--- config.mk ---
export PLATFORM = ihp-sg13g2
export DESIGN_NAME = apb_master
export DESIGN_NICKNAME = d
export VERILOG_FILES = /design/src/rtl/apb_pkg.sv /design/src/rtl/apb_timeout_counter.sv /design/src/rtl/apb_master.sv
export SDC_FILE = /design/constraint.sdc
export NUM_CORES = 1
export LEC_CHECK = 0
export BUFFER_PORTS_ARGS = -buffer_cell sg13g2_buf_4
export CORE_AREA = 24 24 134 137
export DETAILED_ROUTE_END_ITERATION = 8
export DIE_AREA = 0 0 158 161
export PLACE_DENSITY = 0.83
export SLEW_MARGIN = 20
export SYNTH_ARGS = -nofsm -noshare
export SYNTH_HDL_FRONTEND = slang
export SYNTH_HIERARCHICAL = 1
export SYNTH_SLANG_ARGS = --single-unit
--- constraint.sdc ---
create_clock -name PCLK -period 1 [get_ports PCLK]
set_clock_uncertainty 0.05 [all_clocks]
set_input_delay 0.25 -clock PCLK [delete_from_list [all_inputs] [get_ports PCLK]]
set_output_delay 0.25 -clock PCLK [all_outputs]
set_load 0.05 [all_outputs]
--- src/rtl/apb_pkg.sv ---
// Shared defaults and state encoding for the APB requester.
package apb_pkg;

    localparam int DATAWIDTH_DEF      = 32;
    localparam int ADDRWIDTH_DEF      = 8;
    localparam int TIMEOUT_CYCLES_DEF = 16;

    typedef enum logic [1:0] {
        ST_IDLE   = 2'b00,
        ST_SETUP  = 2'b01,
        ST_ACCESS = 2'b10,
        ST_RESP   = 2'b11
    } apb_state_e;

endpackage

--- src/rtl/apb_timeout_counter.sv ---
// ACCESS-phase wait counter; expired_o flags the cycle whose increment reaches the limit.
module apb_timeout_counter (
    input  logic       clk_i,
    input  logic       rst_ni,
    input  logic       clear_i,
    input  logic       enable_i,
    input  logic [7:0] limit_i,
    output logic       expired_o
);

    logic [7:0] cnt_q;
    logic [7:0] cnt_d;

    always_comb begin
        cnt_d = cnt_q;
        if (clear_i) begin
            cnt_d = '0;
        end else if (enable_i) begin
            cnt_d = cnt_q + 8'd1;
        end
    end

    always_ff @(posedge clk_i or negedge rst_ni) begin
        if (!rst_ni) begin
            cnt_q <= '0;
        end else begin
            cnt_q <= cnt_d;
        end
    end

    assign expired_o = enable_i && (cnt_d == limit_i);

endmodule

--- src/rtl/apb_master.sv ---
// Single-outstanding APB requester: cmd valid/ready in, SETUP/ACCESS on APB, one-entry response out.
// Optional ACCESS timeout abort enabled by defining APB_MASTER_TIMEOUT_EN.
module apb_master
    import apb_pkg::*;
#(
    parameter int DATAWIDTH      = DATAWIDTH_DEF,
    parameter int ADDRWIDTH      = ADDRWIDTH_DEF,
    parameter int TIMEOUT_CYCLES = TIMEOUT_CYCLES_DEF
) (
    input  logic                 PCLK,
    input  logic                 PRESETn,
    input  logic                 cmd_valid,
    output logic                 cmd_ready,
    input  logic                 cmd_write,
    input  logic [ADDRWIDTH-1:0] cmd_addr,
    input  logic [DATAWIDTH-1:0] cmd_wdata,
    output logic                 rsp_valid,
    input  logic                 rsp_ready,
    output logic [DATAWIDTH-1:0] rsp_rdata,
    output logic                 rsp_err,
    output logic [ADDRWIDTH-1:0] PADDR,
    output logic                 PWRITE,
    output logic                 PSEL,
    output logic                 PENABLE,
    output logic [DATAWIDTH-1:0] PWDATA,
    input  logic                 PREADY,
    input  logic [DATAWIDTH-1:0] PRDATA,
    output logic [1:0]           dbg_state_o
);

    if (TIMEOUT_CYCLES < 1 || TIMEOUT_CYCLES > 255) begin : g_bad_timeout
        $error("apb_master: TIMEOUT_CYCLES must be in 1..255");
    end

    apb_state_e state_q, state_d;

    logic [ADDRWIDTH-1:0] paddr_q, paddr_d;
    logic                 pwrite_q, pwrite_d;
    logic [DATAWIDTH-1:0] pwdata_q, pwdata_d;
    logic [DATAWIDTH-1:0] rdata_q, rdata_d;
    logic                 err_q, err_d;
    logic                 timeout_hit;

`ifdef APB_MASTER_TIMEOUT_EN
    localparam logic [7:0] TIMEOUT_LIMIT = 8'(TIMEOUT_CYCLES);

    apb_timeout_counter u_timeout (
        .clk_i     (PCLK),
        .rst_ni    (PRESETn),
        .clear_i   (state_q == ST_SETUP),
        .enable_i  ((state_q == ST_ACCESS) && !PREADY),
        .limit_i   (TIMEOUT_LIMIT),
        .expired_o (timeout_hit)
    );
`else
    assign timeout_hit = 1'b0;
`endif

    always_ff @(posedge PCLK or negedge PRESETn) begin
        if (!PRESETn) begin
            state_q <= ST_IDLE;
        end else begin
            state_q <= state_d;
        end
    end

    // PREADY is checked before the timeout so a completion on the limit edge is not an error.
    always_comb begin
        state_d = state_q;
        case (state_q)
            ST_IDLE:   if (cmd_valid) state_d = ST_SETUP;
            ST_SETUP:  state_d = ST_ACCESS;
            ST_ACCESS: if (PREADY || timeout_hit) state_d = ST_RESP;
            ST_RESP:   if (rsp_ready) state_d = ST_IDLE;
            default:   state_d = ST_IDLE;
        endcase
    end

    always_comb begin
        cmd_ready = (state_q == ST_IDLE);
        PSEL      = (state_q == ST_SETUP) || (state_q == ST_ACCESS);
        PENABLE   = (state_q == ST_ACCESS);
        rsp_valid = (state_q == ST_RESP);
    end

    always_comb begin
        paddr_d  = paddr_q;
        pwrite_d = pwrite_q;
        pwdata_d = pwdata_q;
        rdata_d  = rdata_q;
        err_d    = err_q;
        if (state_q == ST_IDLE && cmd_valid) begin
            paddr_d  = cmd_addr;
            pwrite_d = cmd_write;
            pwdata_d = cmd_wdata;
        end
        if (state_q == ST_ACCESS) begin
            if (PREADY) begin
                rdata_d = pwrite_q ? '0 : PRDATA;
                err_d   = 1'b0;
            end else if (timeout_hit) begin
                rdata_d = '0;
                err_d   = 1'b1;
            end
        end
    end

    always_ff @(posedge PCLK or negedge PRESETn) begin
        if (!PRESETn) begin
            paddr_q  <= '0;
            pwrite_q <= 1'b0;
            pwdata_q <= '0;
            rdata_q  <= '0;
            err_q    <= 1'b0;
        end else begin
            paddr_q  <= paddr_d;
            pwrite_q <= pwrite_d;
            pwdata_q <= pwdata_d;
            rdata_q  <= rdata_d;
            err_q    <= err_d;
        end
    end

    assign PADDR       = paddr_q;
    assign PWRITE      = pwrite_q;
    assign PWDATA      = pwdata_q;
    assign rsp_rdata   = rdata_q;
    assign rsp_err     = err_q;
    assign dbg_state_o = state_q;

endmodule

Yosys cells after proc, flatten, opt, wreduce, memory -nomap -nowiden
Cells that the tools add are included.

Output and inout port bits: 80. Logic and storage cells: 24. Flip-flop bits (word level): 76.

Equal/unequal tests: 6. Mux-type cells: 7. Reductions and logical operators: 5.

Operator list (count): $mux 32 (2); $pmux 2 s4 (1); $mux 2 (3); $eq 2x2->1 const B (2); $ne 2x1->1 const B (2); $reduce_and 3->1 (1); $eq 2x1->1 const B (1); $logic_not 2->1 (1); $ne 2x2->1 const B (1); $reduce_and 2->1 (1); $logic_and 1x1->1 (1); $logic_or 1x1->1 (1); $mux 1 (1).

Longest topological paths before layout
Gate-level depths: netlist of run 1.

Depth after elaboration: 3. Mapped depth: 5.

Worst setup path after synthesis of run 1
No wires, ideal clock.

Path kind: register to register. Start: register state_q[0] (netlist: dbg_state_o[0]). End: register paddr_q[0] (netlist: PADDR[0]). Buffers on the path: 1. Stages on the path, launching flop included: 5. Setup slack: -0.270 ns. Data arrival time: 1.100 ns. Library setup time: 0.121 ns. Cells stage by stage: dfrbpq_1 -> nor2_2 -> nand2_2 -> buf_8 -> mux2_1.

Cells in the longest elaborated chain, start to end: 2.

Ends and longest elaborated chain: start, declared (RTL line apb_master.sv:35) `apb_state_e state_q, state_d;`; start signal, assigned (RTL line apb_master.sv:63) `state_q <= state_d;`; $logic_not 2->1; net cmd_ready (RTL line apb_master.sv:13) `output logic cmd_ready,`; $logic_and 1x1->1 (RTL line apb_master.sv:92) `if (state_q == ST_IDLE && cmd_valid) begin`; end signal, assigned (RTL line apb_master.sv:116) `paddr_q <= paddr_d;`; end, declared (RTL line apb_master.sv:37) `logic [ADDRWIDTH-1:0] paddr_q, paddr_d;`.

The timed path passes the listed nets, and every way through them passes these cells. A chain may end at the register's enable or synchronous reset.

Final worst setup path of run 1
Start: register state_q[0] (netlist: dbg_state_o[0]). End: output cmd_ready.

Cells in the longest elaborated chain, start to end: 1.

Ends and longest elaborated chain: $logic_not 2->1 (RTL line apb_master.sv:80) `cmd_ready = (state_q == ST_IDLE);`; end, declared (RTL line apb_master.sv:13).

Every way passes these cells.

==> results.py, run 1 <==
metrics = {
    "status": {
        "status": "finished, violations left",
        "failed_checks": "max-fanout violations, negative setup slack",
    },
    "sta": {
        "finalHoldViolations": 0,
        "fin_crit_sh_pct": 112,
        "setup_viol": 65,
        "fin_ws_ps": -116,
        "fmax_ghz": 0.896,
        "drv_slew": 0,
        "drv_fanout": 1,
        "finalHoldWorstSlack_ps": 44.4,
        "worst_pin_slew_ps": 208,
        "rsz0062_at_grt": "true",
        "slew_headroom_pct": 91.7,
        "min_period_ps": 1120,
    },
    "layout": {
        "diodes": 0,
        "fill_cells": 439,
        "area_growth_pct": 68.3,
        "finalInstanceArea_mm2": 0.00931,
        "final_cell_mix": "buf_4, dfrbpq_1, buf_8",
        "seq_area_mm2": 0.00368,
        "multiInputGateArea_mm2": 0.00167,
        "final_nets": 530,
        "final_cells": 464,
        "final_common_cell": "buf_4",
        "drive_gt1_share_pct": 46.8,
    },
    "global_routing": {
        "grt_usage_pct": 7.64,
        "metal3_usage_pct": 10.8,
        "grt_pass1_vias": 2649,
        "metal2_usage_pct": 20.8,
        "grt_pass1_wl_um": 20500,
        "grt_start_max_net_pins": 17,
        "grt_use_metal4_pct": 0,
        "busiest_layer": "Metal2",
        "antenna_found_initial": 0,
        "grt_overflow": 0,
    },
    "synthesis": {
        "synth_top_area_cell": "dfrbpq_1",
        "synthMuxAreaShare_pct": 13.5,
        "synth_compound_area_share_pct": 5.74,
        "synthTopCellsByArea": "dfrbpq_1, mux2_1, o21ai_1",
        "netlist.area_leader.share_pct": 66.4,
        "synthesis.instances": 239,
        "synth_fp_nets": 317,
        "syn_area_mm2": 0.00553,
        "yosys.area_share.simple_pct": 10.5,
        "ys_types": 18,
        "ys_ff_latch": 75,
        "synth_comb_area_leader": "multiplexers",
        "ys.warnings.count": 3,
        "syn_avg_cell_area_um2": 23.2,
        "ys_seq_area_share_pct": 66.4,
        "synthXorXnorAreaFrac_pct": 0.262,
    },
    "placement": {
        "place_ws_ps": -4.94,
        "routabilityCongestion": 0.555,
        "dpl.cell_count": 419,
        "io_buffers": 156,
        "placedInstanceArea_mm2": 0.00804,
        "dp_hpwl_um": 11700,
    },
    "critical_path": {
        "critPathRequiredTime_ps": 700,
        "cp.arrival_ps": 820,
        "crit_path_max_incr_delay_ps": 210,
        "reg2reg_from": "dbg_state_o[0]$_DFFE_PN0P_",
        "cp_slowest_cell": "dfrbpq_2",
        "end_kind": "output port",
        "path_cells": "buf_2, nor2_2, buf_8",
        "crit_start": "dbg_state_o[0]$_DFFE_PN0P_",
        "startpoint_type": "flop",
        "ff2ff_setup_slack_ps": -90,
        "crit_fanout": 5,
        "timing_worst_setup_path_type": "flop to output port",
    },
    "detailed_routing": {
        "metal2_length_um": 9100,
        "first_pass_iters": 4,
        "via_count": 2488,
        "wl_per_cell_um": 32.3,
        "drt-initial-drc-count": 143,
        "drc": 0,
        "wl_um": 15000,
        "ant_nets": 0,
        "wl_metal4_um": 218,
        "viasPerCell": 5.36,
        "route.metal3.wl_um": 5650,
    },
    "die": {
        "die_area_mm2": 0.0254,
        "tap_cells": 0,
        "rows": 29,
        "fp.dieW_um": 158,
        "start_util_pct": 45.9,
        "die_y_um": 161,
        "io_pins": 158,
        "core_area_mm2": 0.0120,
    },
    "clock_tree": {
        "clkSlewWorstSetupHoldPaths_ps": 30,
        "clkLatencyLatePin_ps": 330,
        "numCtsBuffers": 17,
        "cts_tree": "done",
        "ctsHoldBuffers": 0,
        "cts_buffer_depth": 2,
        "cts-htree-levels": 4,
        "clock-sinks": 75,
        "clockRootBuffer": "buf_4",
    },
    "pwr": {
        "clkPwrFrac_pct": 12.7,
        "internal_power_mw": 11.2,
        "p_sw_share_pct": 33.3,
        "pwr-share-seq_pct": 40.7,
        "power.density_mw_per_mm2": 1810,
        "peakVddDrop_v": 0.0188,
        "power_switching_mw": 5.61,
        "p_leak_nw": 288,
        "total_power_mw": 16.8,
        "power_frac_comb_pct": 46.5,
    },
    "worst_hold_path": {
        "min_from": "PRDATA[7]",
        "hold_path.class": "primary input to flop",
    },
    "flow_run": {
        "max_cap_viol_count": 0,
    },
}
## power by group through the flow
| stage | clock network [mW] | registers [mW] | logic, mW |
|---|---|---|---|
| finish | 2.15 | 6.86 | 7.84 |
| CTS | 2.16 | 6.73 | 6.98 |
| floorplan | 0 | 9.00 | 1.62 |
| detailed placement | 0 | 6.76 | 6.68 |
| global route | 2.30 | 6.99 | 8.20 |
| global placement | 0 | 6.72 | 6.56 |
## routing by layer
| metal | vias up | share of wire (%) |
|---|---|---|
| Metal2 | 1150 | 61 |
| Metal3 | 40 | 38 |
| Metal5 | - | 0 |
| Metal1 | 1298 | - |
| Metal4 | 0 | 1.5 |
## registers in the layout (all words and copies together), names as in the netlist
signal and flops:
PADDR 8, PWDATA 32, PWRITE 1, dbg_state_o 2, rsp_rdata 32
## synthesized netlist by cell type, drive strengths merged
master	number
a21oi	1
dfrbpq	75
xor2	1
and2	1
nor2	2
inv	1
buf	15
mux2	41
nand2	34
tielo	1
o21ai	34
nand3b	1
nand2b	32
## cell families after synthesis
group	count (synthesis)
flops	75
simple gates	70
mux	41
compound gates	35
buf+inv	16
xor+xnor	1
other cells	1
## stage by stage
stage | utilization [%] | setup TNS (ps)
6_report | 77.3 | -3460
5_1_grt | 77.3 | -8450
4_1_cts | 72.1 | -679
3_5_place_dp | 66.7 | -4.94
3_3_place_gp | 66.7 | 0
2_1_floorplan | - | -6770
## critical path: cells and delay by family (launching register included)
family | cells | cell delay (ps)
buffers and inverters | 2 | 200
DFF | 1 | 210
and+or+nand+nor | 1 | 80
## area by class of cell
cell class / count / share of cell area (%)
sequential: 75 / 39.6
tie: 1 / 0.0779
multi-input combinational: 147 / 17.9
inverter: 1 / 0.0779
timing repair buffer: 209 / 37.2
clock buffer: 26 / 4.91
clock inverter: 5 / 0.292
## repair_timing
| item | in CTS | in global routing |
|---|---|---|
| endpoints found under the setup margin | 7 | 114 |
| pin swaps | 7 | 8 |
| setup buffers | 8 | 7 |
| gates cloned | 0 | 0 |
| hold endpoints to repair | 0 | 0 |
| gates resized for setup | 20 | 61 |
## worst paths after layout
path	end	cells after the start
min reg2reg	rsp_rdata[18]$_DFFE_PN0P_	2
max reg2reg	PWDATA[13]$_DFFE_PN0P_	7
max	cmd_ready	3
max in group asynchronous	PWDATA[21]$_DFFE_PN0P_	3
min	rsp_rdata[7]$_DFFE_PN0P_	3
min in group asynchronous	PWDATA[20]$_DFFE_PN0P_	2
Power figures use the tool's default switching activity.
==> inputs of run 2 (changes only) <==
MAX_ROUTING_LAYER = Metal4   (was default)
PLACE_DENSITY = 0.82   (was 0.83)
TNS_END_PERCENT = 20   (was default)
==> run 2 against run 1 <==
  * Worst hold slack got worse by 18 ps
  * Wire length fell by 5.3%
  * The run still ends with max-fanout violations, negative setup slack unresolved
  * Combinational power fell by 2.7%
  * Register-to-register slack improved by 20 ps
  * Clock-buffer cell count fell by 9
  * Flip-flop and latch count did not move
==> results.py, run 2 (synthesized netlist as in run 1, its figures left out) <==
metrics = {
    "die": {
        "tap_cells": 0,
        "die_area_mm2": 0.0254,
        "die_y_um": 161,
        "rows": 29,
        "fp.dieW_um": 158,
        "core_area_mm2": 0.0120,
        "start_util_pct": 45.9,
        "io_pins": 158,
    },
    "worst_hold_path": {
        "min_from": "rsp_ready",
        "hold_path.class": "primary input to flop",
    },
    "pwr": {
        "pwr-share-seq_pct": 41.4,
        "internal_power_mw": 11.0,
        "power_frac_comb_pct": 46.5,
        "p_sw_share_pct": 33.1,
        "total_power_mw": 16.4,
        "clkPwrFrac_pct": 12.1,
        "p_leak_nw": 296,
        "peakVddDrop_v": 0.0155,
        "power.density_mw_per_mm2": 1820,
        "power_switching_mw": 5.43,
    },
    "detailed_routing": {
        "viasPerCell": 5.37,
        "first_pass_iters": 4,
        "metal2_length_um": 8250,
        "drc": 0,
        "route.metal3.wl_um": 5850,
        "wl_metal4_um": 82,
        "drt-initial-drc-count": 110,
        "ant_nets": 0,
        "wl_um": 14200,
        "via_count": 2433,
        "wl_per_cell_um": 31.3,
    },
    "layout": {
        "fill_cells": 475,
        "finalInstanceArea_mm2": 0.00902,
        "drive_gt1_share_pct": 46.6,
        "final_common_cell": "buf_4",
        "finish.utilization_pct": 74.8,
        "final_cell_mix": "buf_4, dfrbpq_1, buf_8",
        "final_nets": 528,
        "area_growth_pct": 63.0,
        "diodes": 0,
    },
    "global_routing": {
        "metal2_usage_pct": 19.9,
        "antenna_found_initial": 0,
        "grt_start_max_net_pins": 17,
        "metal3_usage_pct": 10.9,
        "grt_pass1_wl_um": 20300,
        "grt_pass1_vias": 2674,
        "grt_overflow": 0,
        "busiest_layer": "Metal2",
        "grt_usage_pct": 10.3,
        "grt_use_metal4_pct": 0,
    },
    "sta": {
        "worst_pin_slew_ps": 218,
        "slew_headroom_pct": 91.3,
        "min_period_ps": 1150,
        "fin_ws_ps": -150,
        "setup_viol": 29,
        "finalHoldWorstSlack_ps": 26.7,
        "drv_fanout": 1,
        "drv_slew": 0,
        "fmax_ghz": 0.869,
        "rsz0062_at_grt": "true",
        "fin_crit_sh_pct": 115,
        "finalHoldViolations": 0,
    },
    "clock_tree": {
        "cts_buffer_depth": 2,
        "clockRootBuffer": "buf_4",
        "cts_tree": "done",
        "numCtsBuffers": 17,
        "clock-sinks": 75,
        "ctsHoldBuffers": 0,
        "clkLatencyLatePin_ps": 320,
        "cts-htree-levels": 4,
        "clkSlewWorstSetupHoldPaths_ps": 30,
    },
    "critical_path": {
        "end_kind": "output port",
        "critPathRequiredTime_ps": 700,
        "reg2reg_from": "dbg_state_o[0]$_DFFE_PN0P_",
        "timing_worst_setup_path_type": "flop to output port",
        "crit_start": "dbg_state_o[0]$_DFFE_PN0P_",
        "crit_fanout": 2,
        "startpoint_type": "flop",
        "cp.arrival_ps": 850,
    },
    "placement": {
        "placedInstanceArea_mm2": 0.00808,
        "routabilityCongestion": 0.711,
        "place_ws_ps": -36.2,
        "dp_hpwl_um": 11600,
        "io_buffers": 156,
    },
    "status": {
        "status": "finished, violations left",
        "failed_checks": "max-fanout violations, negative setup slack",
    },
    "flow_run": {
        "max_cap_viol_count": 0,
    },
}
run 2: cell count changes in the layout (fill, tap and decap cells not counted):
cell | previous run | this run
buf_1 | 30 | 21
buf_16 | 6 | 2
buf_2 | 12 | 11
buf_4 | 120 | 131
buf_8 | 67 | 59
dfrbpq_1 | 70 | 72
dfrbpq_2 | 5 | 3
inv_1 | 5 | 6
inv_2 | 1 | 0
nor2_1 | 0 | 1
nor2_2 | 2 | 1
run 2: per-stage QoR:
step | std cells | TNS, ps
after floorplan | 239 | -6770
after global placement | 425 | -3.28
after detailed placement | 425 | -363
after CTS | 450 | -2310
after global routing | 453 | -3940
final | 453 | -1510
run 2: path summary, 6_finish.rpt:
path / to / slack, ps / cells past startpoint
hold reg to reg: rsp_rdata[17]$_DFFE_PN0P_ / 230 / 2
max in group asynchronous: PWDATA[1]$_DFFE_PN0P_ / 480 / 3
setup reg to reg: rsp_rdata[2]$_DFFE_PN0P_ / -70 / 7
hold / removal: dbg_state_o[1]$_DFFE_PN0P_ / 30 / 2
setup / recovery: PSEL / -150 / 3
min in group asynchronous: rsp_rdata[2]$_DFFE_PN0P_ / 100 / 1
run 2: power by group through the flow:
stage / Combinational, mW / Sequential, mW / Clock [mW]
2_1_floorplan: 1.62 / 9.00 / 0
3_3_place_gp: 6.61 / 6.72 / 0
3_5_place_dp: 6.72 / 6.74 / 0
4_1_cts: 7.01 / 6.71 / 2.02
5_1_grt: 7.99 / 6.92 / 2.15
6_report: 7.63 / 6.79 / 1.99
run 2: area by class of cell:
| class | count | area [µm²] | area share [%] |
|---|---|---|---|
| Clock inverter | 5 | 27.2 | 0.302 |
| Multi-Input combinational cell | 147 | 1660 | 18.4 |
| Timing Repair Buffer | 207 | 3240 | 36.0 |
| Clock buffer | 17 | 392 | 4.35 |
| Tie cell | 1 | 7.26 | 0.0805 |
| Inverter | 1 | 5.44 | 0.0604 |
| Sequential cell | 75 | 3680 | 40.8 |
run 2: critical path: stages, from the launching register on:
cell	delay [ps]
dfrbpq_2	200
buf_8	80
xor2_1	130
buf_8	120
run 2: what timing repair did:
item,4_1_cts,5_1_grt
resized for setup,21,38
setup endpoints to repair,7,101
pin swaps,3,8
setup buffers,3,3
run 2: layer usage:
| layer | vias to the layer above | share of wire (%) |
|---|---|---|
| Metal2 | 1122 | 58 |
| Metal4 | 0 | 0.58 |
| Metal5 | - | 0 |
| Metal1 | 1283 | - |
| Metal3 | 28 | 41 |
==> inputs of run 3 (changes only) <==
MAX_ROUTING_LAYER = default   (was Metal4)
==> run 3 against run 2 <==
  * Utilization shrank 0.15 points
  * The run still ends with max-fanout violations, negative setup slack unresolved
  * Sequential power about the same
  * Power shrank 0.27%
  * Critical path depth unchanged
  * Wire length fell by 0.45%
  * Sequential share of layout area rose by 0.082 points
==> results.py, run 3 (synthesized netlist as in run 1, its figures left out) <==
metrics = {
    "die": {
        "start_util_pct": 45.9,
        "fp.dieW_um": 158,
        "core_area_mm2": 0.0120,
        "die_y_um": 161,
        "rows": 29,
        "tap_cells": 0,
        "die_area_mm2": 0.0254,
        "io_pins": 158,
    },
    "detailed_routing": {
        "via_count": 2407,
        "ant_nets": 0,
        "drt-initial-drc-count": 108,
        "first_pass_iters": 4,
        "wl_per_cell_um": 31.2,
        "viasPerCell": 5.31,
        "drc": 0,
        "wl_metal4_um": 142,
        "wl_um": 14100,
        "metal2_length_um": 8200,
        "route.metal3.wl_um": 5770,
    },
    "critical_path": {
        "cp.arrival_ps": 850,
        "end_kind": "output port",
        "reg2reg_depth": 8,
        "crit_fanout": 2,
        "critPathRequiredTime_ps": 700,
        "r2r-end": "rsp_rdata[0]$_DFFE_PN0P_",
        "reg2reg_from": "dbg_state_o[0]$_DFFE_PN0P_",
        "ff2ff_setup_slack_ps": -70,
        "startpoint_type": "flop",
        "timing_worst_setup_path_type": "flop to output port",
    },
    "layout": {
        "final_nets": 528,
        "finish.utilization_pct": 74.7,
        "drive_gt1_share_pct": 46.6,
        "finalInstanceArea_mm2": 0.00900,
        "area_growth_pct": 62.6,
        "diodes": 0,
        "fill_cells": 475,
        "final_cell_mix": "buf_4, dfrbpq_1, buf_8",
        "final_common_cell": "buf_4",
    },
    "global_routing": {
        "grt_pass1_wl_um": 20200,
        "grt_start_max_net_pins": 17,
        "metal2_usage_pct": 19.7,
        "grt_pass1_vias": 2667,
        "antenna_found_initial": 0,
        "metal3_usage_pct": 11.0,
        "busiest_layer": "Metal2",
        "grt_usage_pct": 7.45,
        "grt_overflow": 0,
        "grt_use_metal4_pct": 0,
    },
    "sta": {
        "min_period_ps": 1150,
        "setup_viol": 29,
        "finalHoldViolations": 0,
        "drv_slew": 0,
        "worst_pin_slew_ps": 219,
        "fin_crit_sh_pct": 115,
        "drv_fanout": 1,
        "slew_headroom_pct": 91.3,
        "fmax_ghz": 0.869,
        "fin_ws_ps": -151,
        "rsz0062_at_grt": "true",
    },
    "placement": {
        "dp_hpwl_um": 11600,
        "place_ws_ps": -36.2,
        "placedInstanceArea_mm2": 0.00808,
        "routabilityCongestion": 0.570,
        "io_buffers": 156,
    },
    "pwr": {
        "power.density_mw_per_mm2": 1820,
        "total_power_mw": 16.4,
        "peakVddDrop_v": 0.0155,
        "p_leak_nw": 297,
    },
    "clock_tree": {
        "cts_tree": "done",
        "clkLatencyLatePin_ps": 320,
        "clock-sinks": 75,
        "clockRootBuffer": "buf_4",
        "clkSlewWorstSetupHoldPaths_ps": 30,
        "cts-htree-levels": 4,
        "cts_buffer_depth": 2,
        "numCtsBuffers": 17,
    },
    "status": {
        "status": "finished, violations left",
        "failed_checks": "max-fanout violations, negative setup slack",
    },
    "worst_hold_path": {
        "whs_path_depth": 2,
        "min_from": "rsp_ready",
        "hold_end": "dbg_state_o[1]$_DFFE_PN0P_",
        "hold_path.class": "primary input to flop",
    },
    "flow_run": {
        "max_cap_viol_count": 0,
    },
}
[run 3: cell count changes in the layout (fill, tap and decap cells not counted)]
| cell | delta |
|---|---|
| buf_4 | +2 |
| buf_8 | -2 |
[run 3: through the flow]
stage / setup TNS, ps / hold WS, ps / instances
floorplan: -6770 / 275 / 239
global placement: -3.28 / 224 / 425
global route: -3910 / 3.75 / 453
finish: -1570 / 25.3 / 453
CTS: -2310 / 16.1 / 450
detailed placement: -363 / 228 / 425
[run 3: repair_timing]
item                                    CTS  global route
setup buffers                             3             3
gates resized for setup                  21            36
hold buffers                              0             0
pin swaps                                 3             8
endpoints found under the setup margin    7            98
[run 3: how the worst max path moves through the flow]
stage | cells past startpoint | to | from | slack [ps]
global placement | 6 | rsp_rdata[25]$_DFFE_PN0P_ | PREADY | -1
CTS | 3 | PSEL | dbg_state_o[0]$_DFFE_PN0P_ | -150
detailed placement | 6 | rsp_rdata[15]$_DFFE_PN0P_ | PREADY | -40
floorplan | 4 | PADDR[0]$_DFFE_PN0P_ | dbg_state_o[0]$_DFFE_PN0P_ | -170
global route | 3 | PENABLE | dbg_state_o[1]$_DFFE_PN0P_ | -190
finish | 3 | PSEL | dbg_state_o[0]$_DFFE_PN0P_ | -150
[run 3: layer usage]
metal   vias to the layer above  share of wire (%)
Metal1                     1282                  -
Metal5                        -                  0
Metal4                        0                1.0
Metal2                     1091                 58
Metal3                       34                 41
[run 3: final cells by class]
type | count | area [µm²] | area share (%)
clock inverter | 5 | 27.2 | 0.302
tie | 1 | 7.26 | 0.0806
multi-input combinational | 147 | 1660 | 18.5
timing repair buffer | 207 | 3230 | 35.8
clock buffer | 17 | 392 | 4.35
sequential | 75 | 3680 | 40.9
inverter | 1 | 5.44 | 0.0605
[run 3: report_power, final]
group / switching, mW / internal, mW
Clock: 0.771 / 1.22
Sequential: 0.652 / 6.13
Combinational: 4.00 / 3.59
Total: 5.42 / 10.9
[run 3: critical path: stages (launching register included)]
cell and delay, ps:
dfrbpq_2 200, buf_8 80, xor2_1 130, buf_8 120
